### config.mk
export PLATFORM = asap7
export DESIGN_NAME = matrix_result_unloader
export DESIGN_NICKNAME = d
export VERILOG_FILES = /design/src/rtl/matrix_result_unloader.sv
export SDC_FILE = /design/constraint.sdc
export NUM_CORES = 1
export LEC_CHECK = 0
export BUFFER_PORTS_ARGS = -buffer_cell BUFx4_ASAP7_75t_R
export CAP_MARGIN = 20
export CORE_MARGIN = 1.2
export CORE_UTILIZATION = 30
export CORNER = BC
export CTS_CLUSTER_DIAMETER = 8
export DETAILED_ROUTE_END_ITERATION = 12
export PLACE_DENSITY = 0.5
export SLEW_MARGIN = 10
export SYNTH_ARGS = -nofsm -noshare
export SYNTH_HDL_FRONTEND = slang
export SYNTH_SLANG_ARGS = --single-unit
### constraint.sdc
# times in ps, capacitances in fF
create_clock -name clk -period 410 [get_ports clk]
set_clock_uncertainty 15 [all_clocks]
set_input_delay 61.5 -clock clk [delete_from_list [all_inputs] [get_ports clk]]
set_output_delay 61.5 -clock clk [all_outputs]
set_load 1 [all_outputs]
### src/rtl/matrix_result_unloader.sv
// matrix_result_unloader: snapshots the result bank and streams it out word by word
//
// Ports:
//   clk            rising-edge clock
//   reset          asynchronous, active-high
//   start          request an unload (sampled in IDLE only)
//   abort          synchronous cancel of an unload in progress
//   results_in     flattened result bank, word i at [i*DATA_W +: DATA_W]
//   out_ready      downstream accepts dout this cycle
//   dout           current result word
//   dout_valid     dout / dout_idx are valid
//   dout_idx       index of the word on dout
//   final_mux_sel  result-mux select, always equal to dout_idx
//   busy           high in SEND and DONE
//   done           one-cycle pulse after the last word is accepted
//   mem_clr        one-cycle pulse clearing the result memory
module matrix_result_unloader #(
    parameter int DATA_W      = 16,
    parameter int NUM_RES     = 9,
    parameter int SEL_W       = 4,
    parameter int CLR_ON_DONE = 1
) (
    input  logic                      clk,
    input  logic                      reset,
    input  logic                      start,
    input  logic                      abort,
    input  logic [NUM_RES*DATA_W-1:0] results_in,
    input  logic                      out_ready,
    output logic [DATA_W-1:0]         dout,
    output logic                      dout_valid,
    output logic [SEL_W-1:0]          dout_idx,
    output logic [SEL_W-1:0]          final_mux_sel,
    output logic                      busy,
    output logic                      done,
    output logic                      mem_clr
);
    typedef enum logic [1:0] {IDLE = 2'd0, SEND = 2'd1, DONE = 2'd2} state_t;

    localparam logic [SEL_W-1:0] LAST = SEL_W'(NUM_RES - 1);

    state_t             state, state_n;
    logic [DATA_W-1:0]  snap [NUM_RES];
    logic [SEL_W-1:0]   idx_n;
    logic [DATA_W-1:0]  dout_n;
    logic               valid_n, done_n, clr_n, busy_n, cap;

    always_ff @(posedge clk or posedge reset) begin
        if (reset) begin
            state         <= IDLE;
            dout          <= '0;
            dout_valid    <= 1'b0;
            dout_idx      <= '0;
            final_mux_sel <= '0;
            busy          <= 1'b0;
            done          <= 1'b0;
            mem_clr       <= 1'b0;
            for (int i = 0; i < NUM_RES; i++) snap[i] <= '0;
        end else begin
            state         <= state_n;
            dout          <= dout_n;
            dout_valid    <= valid_n;
            dout_idx      <= idx_n;
            final_mux_sel <= idx_n;
            busy          <= busy_n;
            done          <= done_n;
            mem_clr       <= clr_n;
            if (cap) for (int i = 0; i < NUM_RES; i++) snap[i] <= results_in[i*DATA_W +: DATA_W];
        end
    end

    // The word for the first beat comes straight from results_in because the
    // snapshot is only written on the same edge.
    always_comb begin
        state_n = state;
        idx_n   = dout_idx;
        dout_n  = dout;
        valid_n = dout_valid;
        done_n  = 1'b0;
        clr_n   = 1'b0;
        cap     = 1'b0;
        case (state)
            IDLE: begin
                if (start && !abort) begin
                    state_n = SEND;
                    idx_n   = '0;
                    dout_n  = results_in[DATA_W-1:0];
                    valid_n = 1'b1;
                    cap     = 1'b1;
                end
            end
            SEND: begin
                if (abort) begin
                    state_n = IDLE;
                    idx_n   = '0;
                    dout_n  = '0;
                    valid_n = 1'b0;
                    clr_n   = 1'b1;
                end else if (out_ready) begin
                    if (dout_idx == LAST) begin
                        state_n = DONE;
                        idx_n   = '0;
                        dout_n  = '0;
                        valid_n = 1'b0;
                        done_n  = 1'b1;
                        clr_n   = (CLR_ON_DONE != 0);
                    end else begin
                        idx_n  = dout_idx + 1'b1;
                        dout_n = snap[idx_n];
                    end
                end
            end
            DONE: begin
                state_n = IDLE;
            end
            default: begin
                state_n = IDLE;
                idx_n   = '0;
                dout_n  = '0;
                valid_n = 1'b0;
            end
        endcase
        busy_n = (state_n == SEND) || (state_n == DONE);
    end
endmodule

### asap7_excerpts/config.mk
# Excerpt of asap7/config.mk
# A value set with ?= is a default, which the design's own settings replace.
export DONT_USE_CELLS          = *x1p*_ASAP7* *xp*_ASAP7*
export DONT_USE_CELLS          += SDF* ICG*
export PLACE_DENSITY ?= 0.60
export MIN_ROUTING_LAYER       ?= M2
export MIN_CLK_ROUTING_LAYER   ?= M4
export MAX_ROUTING_LAYER       ?= M7
### asap7_excerpts/tech.lef
# Excerpt of asap7/lef/asap7_tech_1x_201209.lef
LAYER M2
  TYPE ROUTING ;
  DIRECTION HORIZONTAL ;
  WIDTH 0.018 ;
  PITCH 0.045 0.036 ;
END M2
LAYER M3
  TYPE ROUTING ;
  DIRECTION VERTICAL ;
  PITCH 0.036 ;
  WIDTH 0.018 ;
END M3
LAYER M4
  TYPE ROUTING ;
  DIRECTION HORIZONTAL ;
  PITCH 0.048 ;
  WIDTH 0.024 ;
END M4
LAYER M5
  TYPE ROUTING ;
  DIRECTION VERTICAL ;
  PITCH 0.048 ;
  WIDTH 0.024 ;
END M5
LAYER M6
  TYPE ROUTING ;
  DIRECTION HORIZONTAL ;
  PITCH 0.064 ;
  WIDTH 0.032 ;
END M6
LAYER M7
  TYPE ROUTING ;
  DIRECTION VERTICAL ;
  PITCH 0.064 ;
  WIDTH 0.032 ;
  TYPE ROUTING ;
  DIRECTION VERTICAL ;
END M7
# Excerpt of asap7/lef/asap7sc7p5t_28_R_1x_220121a.lef
SITE asap7sc7p5t
  CLASS CORE ;
  SIZE 0.054 BY 0.270 ;
END asap7sc7p5t
### asap7_excerpts/setRC.tcl
# Excerpt of asap7/setRC.tcl
# kohm/um and fF/um, for estimates until the routed wires are extracted.
set_layer_rc -layer M2 -resistance 4.62311E-02 -capacitance 1.84542E-01
set_layer_rc -layer M3 -resistance 3.63251E-02 -capacitance 1.53955E-01
set_layer_rc -layer M4 -resistance 2.03083E-02 -capacitance 1.89434E-01
set_layer_rc -layer M5 -resistance 1.93005E-02 -capacitance 1.71593E-01
set_layer_rc -layer M6 -resistance 1.18619E-02 -capacitance 1.76146E-01
set_layer_rc -layer M7 -resistance 1.25311E-02 -capacitance 1.47030E-01
set_wire_rc -signal -resistance 3.23151E-02 -capacitance 1.73323E-01
set_wire_rc -clock -resistance 5.13971E-02 -capacitance 1.44549E-01
### asap7_excerpts/cells.lib
/* An excerpt, not the whole library; the values are those that the flow read. It holds, for a
   selection of cell families, the type with the most total area after synthesis of the first run.
   It also covers part of the worst setup path after synthesis of the first run. Some of that path's
   arcs have their delay table, with only the index points near the path's slews and loads. Of an
   arc's conditions, only those that set its delay on the path are kept. Units and nominal
   conditions, the same in each file, are given once. Other cells, attributes and tables are
   omitted. */
/* asap7/lib/NLDM/asap7sc7p5t_AO_RVT_FF_nldm_211120.lib.gz */
library (asap7sc7p5t_AO_RVT_FF_nldm_211120) {
  delay_model : table_lookup;
  capacitive_load_unit (1,ff);
  leakage_power_unit : "1pW";
  time_unit : "1ps";
  voltage_unit : "1V";
  nom_temperature : 0;
  nom_voltage : 0.77;
  operating_conditions (PVT_0P77V_0C) {
    process : 1;
    temperature : 0;
    voltage : 0.77;
  }
  lu_table_template (delay_template_7x7_x1) {
    variable_1 : input_net_transition;
    variable_2 : total_output_net_capacitance;
  }
  cell (AO21x1_ASAP7_75t_R) {
    area : 0.08748;
    leakage_power () {
      value : 82.0151;
    }
    pin (Y) {
      direction : output;
      function : "(A1 * A2) + (B)";
      max_capacitance : 46.08;
    }
    pin (A1) {
      direction : input;
      capacitance : 0.620008;
      rise_capacitance : 0.620008;
      fall_capacitance : 0.611597;
    }
    pin (A2) {
      direction : input;
      capacitance : 0.634173;
      rise_capacitance : 0.634173;
      fall_capacitance : 0.634001;
    }
    pin (B) {
      direction : input;
      capacitance : 0.634463;
      rise_capacitance : 0.626818;
      fall_capacitance : 0.634463;
    }
  }
  cell (AO221x2_ASAP7_75t_R) {
    area : 0.16038;
    pin (Y) {
      direction : output;
      function : "(A1 * A2) + (B1 * B2) + (C)";
      max_capacitance : 92.16;
      timing () {
        related_pin : "A1";
        timing_sense : positive_unate;
        timing_type : combinational;
        when : "(A2 * !B1 * !B2 * !C)";
        cell_rise (delay_template_7x7_x1) {
          index_1 ("10, 20, 40");
          index_2 ("1.44, 2.88");
          values ( \
            "25.211, 28.1137", \
            "28.1234, 31.0422", \
            "33.9242, 36.8171" \
          );
        }
      }
    }
    pin (A1) {
      direction : input;
      capacitance : 0.523944;
      rise_capacitance : 0.516695;
      fall_capacitance : 0.523944;
    }
    pin (A2) {
      direction : input;
      capacitance : 0.489429;
      rise_capacitance : 0.487333;
      fall_capacitance : 0.489429;
    }
    pin (B1) {
      direction : input;
      capacitance : 0.570629;
      rise_capacitance : 0.570541;
      fall_capacitance : 0.570629;
    }
    pin (B2) {
      direction : input;
      capacitance : 0.537131;
      rise_capacitance : 0.537131;
      fall_capacitance : 0.532441;
    }
    pin (C) {
      direction : input;
      capacitance : 0.533998;
      rise_capacitance : 0.526702;
      fall_capacitance : 0.533998;
    }
  }
}
/* asap7/lib/NLDM/asap7sc7p5t_INVBUF_RVT_FF_nldm_220122.lib.gz */
library (asap7sc7p5t_INVBUF_RVT_FF_nldm_211120) {
  lu_table_template (delay_template_7x7_x1) {
    variable_1 : input_net_transition;
    variable_2 : total_output_net_capacitance;
  }
  cell (BUFx3_ASAP7_75t_R) {
    area : 0.08748;
    pin (Y) {
      direction : output;
      function : "A";
      max_capacitance : 92.16;
      timing () {
        related_pin : "A";
        timing_sense : positive_unate;
        timing_type : combinational;
        cell_fall (delay_template_7x7_x1) {
          index_1 ("20, 40");
          index_2 ("5.76, 11.52, 23.04");
          values ( \
            "21.196, 26.0084, 35.091", \
            "26.0286, 30.9357, 40.0614" \
          );
        }
      }
    }
    pin (A) {
      direction : input;
      capacitance : 0.693513;
      rise_capacitance : 0.693366;
      fall_capacitance : 0.693513;
    }
  }
  cell (INVx1_ASAP7_75t_R) {
    area : 0.04374;
    pin (Y) {
      direction : output;
      function : "!A";
      max_capacitance : 46.08;
      timing () {
        related_pin : "A";
        timing_sense : negative_unate;
        timing_type : combinational;
        cell_rise (delay_template_7x7_x1) {
          index_1 ("5, 10");
          index_2 ("1.44, 2.88, 5.76, 11.52");
          values ( \
            "7.10554, 10.9386, 18.4988, 33.611", \
            "8.77241, 12.5882, 20.1878, 35.2695" \
          );
        }
      }
    }
    pin (A) {
      direction : input;
      capacitance : 0.683716;
      rise_capacitance : 0.683678;
      fall_capacitance : 0.683716;
    }
  }
}
/* asap7/lib/NLDM/asap7sc7p5t_OA_RVT_FF_nldm_211120.lib.gz */
library (asap7sc7p5t_OA_RVT_FF_nldm_211120) {
  lu_table_template (delay_template_7x7_x1) {
    variable_1 : input_net_transition;
    variable_2 : total_output_net_capacitance;
  }
  cell (OA21x2_ASAP7_75t_R) {
    area : 0.10206;
    leakage_power () {
      value : 118.393;
    }
    pin (Y) {
      direction : output;
      function : "(A1 * B) + (A2 * B)";
      max_capacitance : 92.16;
    }
    pin (A1) {
      direction : input;
      capacitance : 0.618357;
      rise_capacitance : 0.61012;
      fall_capacitance : 0.618357;
    }
    pin (A2) {
      direction : input;
      capacitance : 0.64849;
      rise_capacitance : 0.64849;
      fall_capacitance : 0.648421;
    }
    pin (B) {
      direction : input;
      capacitance : 0.636321;
      rise_capacitance : 0.636321;
      fall_capacitance : 0.629252;
    }
  }
  cell (OAI21x1_ASAP7_75t_R) {
    area : 0.11664;
    pin (Y) {
      direction : output;
      function : "(!A1 * !A2) + (!B)";
      max_capacitance : 46.08;
      timing () {
        related_pin : "A2";
        timing_sense : negative_unate;
        timing_type : combinational;
        cell_fall (delay_template_7x7_x1) {
          index_1 ("10, 20, 40");
          index_2 ("2.88, 5.76, 11.52, 23.04");
          values ( \
            "11.5487, 17.3292, 28.7951, 51.7664", \
            "13.3661, 19.3591, 30.8321, 53.7934", \
            "16.1787, 22.8269, 34.9538, 57.8568" \
          );
        }
      }
    }
    pin (A1) {
      direction : input;
      capacitance : 1.23921;
      rise_capacitance : 1.23921;
      fall_capacitance : 1.22492;
    }
    pin (A2) {
      direction : input;
      capacitance : 1.07892;
      rise_capacitance : 1.07761;
      fall_capacitance : 1.07892;
    }
    pin (B) {
      direction : input;
      capacitance : 1.37889;
      rise_capacitance : 1.37827;
      fall_capacitance : 1.37889;
    }
  }
}
/* asap7/lib/NLDM/asap7sc7p5t_SIMPLE_RVT_FF_nldm_211120.lib.gz */
library (asap7sc7p5t_SIMPLE_RVT_FF_nldm_250407) {
  lu_table_template (delay_template_7x7) {
    variable_1 : input_net_transition;
    variable_2 : total_output_net_capacitance;
  }
  cell (AND3x4_ASAP7_75t_R) {
    area : 0.20412;
    pin (Y) {
      direction : output;
      function : "(A * B * C)";
      max_capacitance : 184.32;
      timing () {
        related_pin : "B";
        timing_sense : positive_unate;
        timing_type : combinational;
        cell_rise (delay_template_7x7) {
          index_1 ("20, 40, 80");
          index_2 ("2.88, 5.76");
          values ( \
            "23.5079, 26.4497", \
            "26.7587, 29.7602", \
            "31.1876, 34.2782" \
          );
        }
      }
    }
    pin (A) {
      direction : input;
      capacitance : 1.08526;
      rise_capacitance : 1.08323;
      fall_capacitance : 1.08526;
    }
    pin (B) {
      direction : input;
      capacitance : 1.04071;
      rise_capacitance : 1.04071;
      fall_capacitance : 1.00843;
    }
    pin (C) {
      direction : input;
      capacitance : 1.07619;
      rise_capacitance : 1.07619;
      fall_capacitance : 1.0428;
    }
  }
  cell (NAND2x1_ASAP7_75t_R) {
    area : 0.08748;
    cell_leakage_power : 73.0228;
    leakage_power () {
      value : 73.0228;
    }
    pin (Y) {
      direction : output;
      function : "(!A) + (!B)";
      max_capacitance : 46.08;
      timing () {
        related_pin : "B";
        timing_sense : negative_unate;
        timing_type : combinational;
        cell_rise (delay_template_7x7) {
          index_1 ("20, 40, 80");
          index_2 ("0.72, 1.44");
          values ( \
            "10.0462, 12.84", \
            "13.3297, 16.99", \
            "18.2496, 23.0692" \
          );
        }
      }
    }
    pin (A) {
      direction : input;
      capacitance : 1.07898;
      rise_capacitance : 1.07898;
      fall_capacitance : 1.04531;
    }
    pin (B) {
      direction : input;
      capacitance : 1.08055;
      rise_capacitance : 1.07894;
      fall_capacitance : 1.08055;
    }
  }
}
/* asap7/lib/NLDM/asap7sc7p5t_SEQ_RVT_FF_nldm_220123.lib */
library (asap7sc7p5t_SEQ_RVT_FF_nldm_220123) {
  cell (DFFASRHQNx1_ASAP7_75t_R) {
    area : 0.37908;
    leakage_power () {
      value : 190.671;
    }
    pin (QN) {
      direction : output;
      function : "IQN";
      max_capacitance : 46.08;
    }
    pin (CLK) {
      direction : input;
      capacitance : 0.503152;
      rise_capacitance : 0.503152;
      fall_capacitance : 0.502958;
    }
    pin (D) {
      direction : input;
      capacitance : 0.623429;
      rise_capacitance : 0.623429;
      fall_capacitance : 0.620511;
    }
    pin (RESETN) {
      direction : input;
      capacitance : 0.802909;
      rise_capacitance : 0.802909;
      fall_capacitance : 0.800303;
    }
    pin (SETN) {
      direction : input;
      capacitance : 1.16446;
      rise_capacitance : 1.16211;
      fall_capacitance : 1.16446;
    }
    ff (IQN,IQNN) {
      clear : "!SETN";
      clocked_on : "CLK";
      next_state : "!D";
      preset : "!RESETN";
    }
  }
}
# [Cells and area after synthesis of the first run, for the excerpt's cell types]
[synth_cell_usage] cell="DFFASRHQNx1" count=169 total_area_um2=64.065
[synth_cell_usage] cell="NAND2x1" count=189 total_area_um2=16.534
[synth_cell_usage] cell="OA21x2" count=154 total_area_um2=15.717
[synth_cell_usage] cell="AO21x1" count=48 total_area_um2=4.199
[synth_cell_usage] cell="INVx1" count=47 total_area_um2=2.056
[synth_cell_usage] cell="BUFx3" count=19 total_area_um2=1.662
[synth_cell_usage] cell="AO221x2" count=5 total_area_um2=0.802
[synth_cell_usage] cell="OAI21x1" count=6 total_area_um2=0.700
[synth_cell_usage] cell="AND3x4" count=1 total_area_um2=0.204
[synth_cell_usage] cell="types not in the excerpt (30)" count=221 total_area_um2=23.430
[synth_cell_usage] cell="all cells" count=859 total_area_um2=129.368

# [Cell delays on the worst setup path before layout of the first run]
# No wires, ideal clock.
[synth_launch] kind="input to register" input_arrival_ps=61.5
[synth_arcs] cell="INVx1" arc="A->Y" edges="fall->rise" in_slew_ps=0.0 load_cap_fF=4.10 cell_delay_ps=12.5 out_arrival_ps=74.0
[synth_arcs] cell="AND3x4" arc="B->Y" edges="rise->rise" in_slew_ps=25.5 load_cap_fF=3.62 cell_delay_ps=25.2 out_arrival_ps=99.1
[synth_arcs] cell="OAI21x1" arc="A2->Y" edges="rise->fall" in_slew_ps=11.7 load_cap_fF=5.83 cell_delay_ps=17.8 out_arrival_ps=117.0
[synth_arcs] cell="BUFx3" arc="A->Y" edges="fall->fall" in_slew_ps=30.8 load_cap_fF=10.36 cell_delay_ps=27.7 out_arrival_ps=144.6
[synth_arcs] cell="NAND2x1" arc="B->Y" edges="fall->rise" in_slew_ps=20.6 load_cap_fF=0.52 cell_delay_ps=9.3 out_arrival_ps=154.0
[synth_arcs] cell="AO221x2" arc="A1->Y" edges="rise->rise" in_slew_ps=11.9 load_cap_fF=0.62 cell_delay_ps=24.1 out_arrival_ps=178.1
[synth_capture] arrival_ps=178.1 required_time_ps=380.2 path_slack_ps=202.1

==> impl_metrics.csv, run 1 <==
group,metric,value,unit
setup_path,cp.required,446,ps
cts,clock_latency,68,ps
cts,cts.repair.resized,0,
setup_path,critPathTopFamily,"simple AND/OR/NAND/NOR gates",
setup_path,cpPeakStageDelay,65,ps
logic_synthesis,synth-seq-cells,169,
pwr,p_per_area,12200,nW/um2
detailed_routing,finalWirelength,3580,um
cts,clockBufferDepth,2,
setup_path,r2r_slack,78,ps
detailed_routing,drtIter0Drc,247,
timing,fin_crit,332,ps
floorplanning,initial_core_util,0.305,
setup_path,worst_ep_arrival_time,368,ps
timing,fin_setup_tns,0,ps
setup_path,crit_slowest_cell,"DFFASRHQNx1",
logic_synthesis,synthTopCellsByArea,"DFFASRHQNx1, NAND2x1, OA21x2",
pwr,ir_drop,3.21,mV
logic_synthesis,ys_seq_area_frac,0.495,
logic_synthesis,ys.warnings.count,1,
logic_synthesis,synth_top_area_frac,0.495,
timing,slew_viol_final,0,
timing,fin_hold_ws,7.99,ps
floorplanning,fp-row-count,76,
grt,grt.total_usage,0.0818,
cells_and_area,drive_above_1_share,0.458,
cts,cts-root-buf,"BUFx4",
cells_and_area,area_growth,31.6,%
cts,cts.sinks,169,
cells_and_area,layout_commonest_cell,"NAND2x1",
detailed_routing,vias,9859,
grt,grt_max_degree,95,
setup_path,critPathCaptureType,"flip-flop",
timing,setup_viol,0,
placed_design,pre_cts_ws,125,ps
setup_path,critPathKind,"flip-flop to flip-flop",
cells_and_area,nets,1461,
detailed_routing,vias_per_cell,6.68,
timing,worstMarginPinSlew,243,ps
cts,cts.clk_slew.worst_paths,15,ps
setup_path,path_cells,"INVx2 -> OR4x2 -> BUFx6f -> NAND2x1 -> OA21x2",
floorplanning,dieArea,537,um2
cells_and_area,n_fill_cell,2173,
detailed_routing,dr.pass1.iters,3,
placed_design,dp_hpwl,2490,um
placed_design,gp_congestion,0.549,
setup_path,cp_max_fo,72,
cts,ctsHtreeMaxLevel,4,
run,maxCapViolCount,0,
cts,postCtsSetupBuffers,0,
pwr,power_leakage,87.6,nW
status,status,"complete, no violations",
floorplanning,die-width,23.2,um
grt,first_global_vias,8886,
timing,slew_headroom,0.240,
setup_path,crit_buf_inv,2,
cells_and_area,diodes,0,
cells_and_area,layout_common_cells,"NAND2x1, BUFx4, DFFASRHQNx1, TIEHIx1, OA21x2",
cts,cts_buffers,17,
hold_path,hp-class,"input pin to flip-flop",
timing,setup_ws,78.2,ps
logic_synthesis,yosys.area.top_type,"DFFASRHQNx1",
timing,finalHoldViolCount,0,
floorplanning,io_pins,177,
timing,rsz0062_at_grt,"false",
cts,cts_tree,"done",
placed_design,portBuffers,176,
detailed_routing,wl_per_cell,2.43,um
grt,gr-total-overflow,0,
timing,clock.fmax,3.01,GHz
logic_synthesis,synth_cell_types,39,
floorplanning,core,424,um2
detailed_routing,remaining_drc_errors,0,
logic_synthesis,syn_area_per_cell,0.151,um2
grt,grt_pass1_wl,5300,um
cts,hold_buffers,145,
logic_synthesis,syn-cell-area,129,um2
timing,min_period_over_period,0.809,
detailed_routing,antenna_left,0,
logic_synthesis,netlist_instances,859,
setup_path,start_kind,"flip-flop",
floorplanning,fp.dieH,23.2,um
## layer usage
metal / wire length (um) / track usage
M7: 0 / 0
M5: 129 / 0.0265
M2: 1590 / 0.206
M3: 1620 / 0.147
M4: 239 / 0.0256
M6: 0 / 0
## state kept, by name, indices dropped and copies added, names as in the netlist
register	count
snap	144
dout	16
final_mux_sel	4
busy	1
done	1
dout_valid	1
mem_clr	1
state	1
## cells in the mapped netlist
cell type      n
OA211x2       26
BUFx2         34
BUFx4f         4
AND3x1         8
AND5x1         1
INVx2          2
AO21x2         1
AOI21x1       14
DFFASRHQNx1  169
BUFx12f        1
AO32x1        14
NOR2x1        16
OR2x4          1
OR4x2          3
OR3x1          1
BUFx6f        12
OR5x1          1
AND3x4         1
INVx1         47
NAND2x1      189
OR4x1         19
AO211x2        3
AOI22x1        9
AOI211x1       1
BUFx3         19
AO221x1        4
OR2x2          4
INVx6          1
TIEHIx1        1
AO221x2        5
AO21x1        48
OAI21x1        6
AND4x1         3
AND2x2        30
AO22x1         1
NOR2x2         4
AND4x2         1
INVx4          1
OA21x2       154
## stage by stage
step                      instances  area, um2   util  total power, mW
after global routing           1477        170  0.401             2.15
after detailed placement       1299        154  0.363             1.47
after global placement         1299        154  0.363             1.47
after CTS                      1476        170  0.401             2.10
final                          1477        170  0.401             2.08
after floorplan                1027        137      -             1.32
## worst reg2reg max path, stage by stage, from the launching register on
cell and delay, ps:
DFFASRHQNx1 65, INVx2 18, OR4x2 56, BUFx6f 34
NAND2x1 108, OA21x2 20
## final cells by class
class / count / area (um2) / area share
clock inverter: 7 / 0.627 / 0.00368
timing repair buffer: 336 / 30.1 / 0.177
multi-input combinational: 568 / 56.3 / 0.331
inverter: 51 / 2.41 / 0.0141
sequential: 169 / 64.1 / 0.376
tie: 169 / 7.39 / 0.0434
clock buffer: 25 / 4.90 / 0.0288
tap: 152 / 4.43 / 0.0260
## kinds of logic (layout without fill, tap and decap cells)
family	after synthesis	after routing	synth area share
buffers and inverters	121	419	0.0695
flip-flops	169	169	0.495
AO/OA/AOI/OAI	286	286	0.237
other	1	169	0.000338
AND/OR/NAND/NOR	282	282	0.197
## power breakdown
part           switching (mW)  internal [mW]  leakage [nW]
clock network           0.255          0.343          5.09
logic                   0.280          0.377          61.9
registers              0.0990          0.727          20.6
## worst paths after layout
| kind | from | end | cells after the start |
|---|---|---|---|
| worst max register to register | state[0] | snap[36] | 5 |
| max in group asynchronous | reset | snap[87] | 4 |
| worst min register to register | dout_valid | dout_valid | 2 |
| worst max-delay path | state[0] | snap[36] | 5 |
| min in group asynchronous | reset | snap[118] | 3 |
| worst min-delay path | out_ready | done | 3 |
Power figures use the tool's default switching activity.
==> run 2, diff against run 1 <==
--- a/config.mk
+++ b/config.mk
@@ -5,6 +5,7 @@
 export SDC_FILE = /design/constraint.sdc
 export NUM_CORES = 1
 export LEC_CHECK = 0
+export ABC_AREA = 1
 export BUFFER_PORTS_ARGS = -buffer_cell BUFx4_ASAP7_75t_R
 export CAP_MARGIN = 20
 export CORE_MARGIN = 1.2
==> constraint.sdc (replaced) <==
# times in ps, capacitances in fF
create_clock -name clk -period 315 [get_ports clk]
set_clock_uncertainty 15 [all_clocks]
set_input_delay 47.25 -clock clk [delete_from_list [all_inputs] [get_ports clk]]
set_output_delay 47.25 -clock clk [all_outputs]
set_load 1 [all_outputs]
==> run 2 against run 1 <==
  * Non-clock buffer count up 14
  * Sequential share of layout area down 1.8 points
  * Final cell count is 9.3% higher
  * Hold slack got worse by 3.5 ps
  * Clock-buffer cell count shrank 2
  * Wire length is 9.3% higher
  * Flip-flop and latch count unchanged
  * Global-route usage up 0.29 points
  * Register-to-register slack lost 62 ps
  * Setup slack got worse by 63 ps
  * Combinational power grew 110%
  * Critical path type is now flip-flop to output port
==> impl_metrics.csv, run 2 <==
group,metric,value,unit
status,status,"complete, no violations",
floorplanning,die-width,23.7,um
pwr,p_per_area,17600,nW/um2
timing,setup_viol,0,
cells_and_area,drive_above_1_share,0.289,
cts,clock_latency,66,ps
timing,setup_ws,14.7,ps
grt,grt_pass1_wl,5840,um
detailed_routing,wl_per_cell,2.43,um
logic_synthesis,netlist_instances,981,
logic_synthesis,synth_cell_types,27,
hold_path,hp-class,"input pin to flip-flop",
pwr,ir_drop,4.79,mV
pwr,power.total,3.14,mW
floorplanning,core,447,um2
floorplanning,io_pins,177,
logic_synthesis,synth_compound_area_frac,0.189,
placed_design,pre_cts_ws,28.9,ps
detailed_routing,wl_m2,1680,um
timing,slew_viol_final,0,
cts,ctsHtreeMaxLevel,4,
logic_synthesis,synth_flop_cell,"DFFASRHQNx1",
cells_and_area,largest_reg_flops,144,
setup_path,critPathCaptureType,"output port",
floorplanning,initial_core_util,0.304,
timing,rsz0062_at_grt,"false",
grt,grt.total_usage,0.0848,
timing,slew_headroom,0.193,
timing,fin_setup_tns,0,ps
detailed_routing,wl_m3,1860,um
pwr,p_int,1.92,mW
setup_path,cp.required,253,ps
pwr,switching_power,1.22,mW
detailed_routing,remaining_drc_errors,0,
timing,finalHoldViolCount,0,
logic_synthesis,syn-cell-area,136,um2
cells_and_area,final_area,179,um2
floorplanning,fp-row-count,78,
detailed_routing,vias_per_cell,6.65,
pwr,power_leakage,89.8,nW
logic_synthesis,synth_simple_gate_area_frac,0.236,
placed_design,portBuffers,176,
placed_design,gp_congestion,0.566,
logic_synthesis,synthTopCellsByCount,"INVx1, DFFASRHQNx1, AO21x1",
logic_synthesis,synth_xor_xnor_area_share,0.00236,
cts,cts_tree,"done",
logic_synthesis,ys_seq_area_frac,0.471,
grt,gr-total-overflow,0,
placed_design,dp_hpwl,2920,um
grt,first_global_vias,9814,
floorplanning,dieArea,561,um2
timing,clock.fmax,3.33,GHz
logic_synthesis,synth_top_area_frac,0.471,
cells_and_area,diodes,0,
cts,clockBufferDepth,2,
detailed_routing,finalWirelength,3920,um
detailed_routing,antenna_left,0,
cts,cts.sinks,169,
cells_and_area,largestRegisters,"snap (144), dout (16), final_mux_sel (4)",
setup_path,cp_max_fo,16,
cells_and_area,area_growth,31.5,%
pwr,power_frac_seq,0.341,
setup_path,worst_ep_arrival_time,238,ps
cts,cts_buffers,17,
logic_synthesis,ys.warnings.count,1,
cells_and_area,layout_common_cells,"BUFx4, INVx1, DFFASRHQNx1, TIEHIx1, BUFx2",
detailed_routing,drtIter0Drc,285,
cts,cts.clk_slew.worst_paths,16,ps
cells_and_area,layout_commonest_cell,"BUFx4",
placed_design,placed_cell_area,163,um2
logic_synthesis,synth-seq-cells,169,
setup_path,start_kind,"flip-flop",
pwr,p_clk_frac,0.228,
detailed_routing,dr.pass1.iters,4,
pwr,p_sw_frac,0.389,
logic_synthesis,synthTopCellsByArea,"DFFASRHQNx1, AO21x1, AND3x1",
floorplanning,fp.dieH,23.7,um
logic_synthesis,yosys.area.top_type,"DFFASRHQNx1",
detailed_routing,wl_m4,261,um
detailed_routing,vias,10700,
cts,postCtsSetupBuffers,0,
grt,grt_max_degree,82,
cells_and_area,top_register,"snap",
logic_synthesis,syn_area_per_cell,0.139,um2
cells_and_area,nets,1594,
run,maxCapViolCount,0,
timing,fin_crit,300,ps
logic_synthesis,synth_most_common_cell,"INVx1",
pwr,p_comb_frac,0.431,
logic_synthesis,synthArstFlopShare,1.00,
cts,cts-root-buf,"BUFx4",
setup_path,critPathKind,"flip-flop to output port",
logic_synthesis,synth_comb_area_leader,"simple AND/OR/NAND/NOR gates",
timing,min_period_over_period,0.953,
logic_synthesis,synth_adder_area_share,0,
timing,worstMarginPinSlew,258,ps
## run 2: cell count changes in the layout (fill, tap and decap cells not counted), moves of 25 or more
cell	previous run	this run
AOI21x1	14	49
OA211x2	26	1
NAND3x1	0	65
INVx1	46	169
AO21x1	48	147
NAND2x1	189	51
OA21x2	154	1
AND3x1	8	144
## run 2: worst paths after layout
kind	from	end	slack (ps)	depth (start not counted)
max	final_mux_sel[0]	final_mux_sel[0]	15	3
min	results_in[135]	snap[7]	4	4
max reg2reg	final_mux_sel[0]	dout[2]	16	6
min reg2reg	final_mux_sel[2]	final_mux_sel[2]	25	1
max in group asynchronous	reset	snap[22]	182	5
min in group asynchronous	reset	mem_clr	11	4
## run 2: power groups by stage
stage	Combinational, mW	Clock (mW)	Sequential, mW
4_1_cts	1.36	0.725	1.07
3_5_place_dp	1.32	0	1.09
5_1_grt	1.43	0.749	1.08
6_report	1.36	0.716	1.07
2_1_floorplan	1.05	0	1.08
3_3_place_gp	1.32	0	1.09
## run 2: metal layers
layer | vias to the layer above | GRT usage | share of wire
M1 | 3957 | - | -
M2 | 6152 | 0.210 | 0.43
M3 | 538 | 0.164 | 0.47
M4 | 91 | 0.0214 | 0.067
M5 | 0 | 0.0201 | 0.030
M6 | 0 | 0 | 0
M7 | - | 0 | 0
## run 2: cell type report
cell class / count / area, um2
tap: 156 / 4.55
clock buffer: 23 / 4.27
fill: 2324 / 268
clock inverter: 9 / 0.773
inverter: 178 / 8.06
timing repair buffer: 350 / 31.5
multi-input combinational: 560 / 58.1
sequential: 169 / 64.1
tie: 169 / 7.39
## run 2: critical path, stage by stage (launching register included)
cell and delay (ps):
DFFASRHQNx1 74, INVx4 20, BUFx3 34, BUFx4 31
## run 2: repair_timing
item / in CTS / in global routing
hold endpoints to repair: 193 / 4
hold buffers: 146 / 3
resized for setup: 0 / 0
## run 2: through the flow
stage,cells,utilization,hold slack [ps]
global route,1614,0.400,0.846
global placement,1433,0.364,24.3
floorplan,1149,-,23.1
detailed placement,1433,0.364,24.3
finish,1614,0.400,4.50
CTS,1611,0.399,0.0839
## run 2: cells by family (layout without fill, tap and decap cells)
family / Yosys count / count (layout)
buf+inv: 251 / 560
flops: 169 / 169
simple gates: 309 / 309
other cells: 1 / 169
compound gates: 249 / 249
xor+xnor: 2 / 2
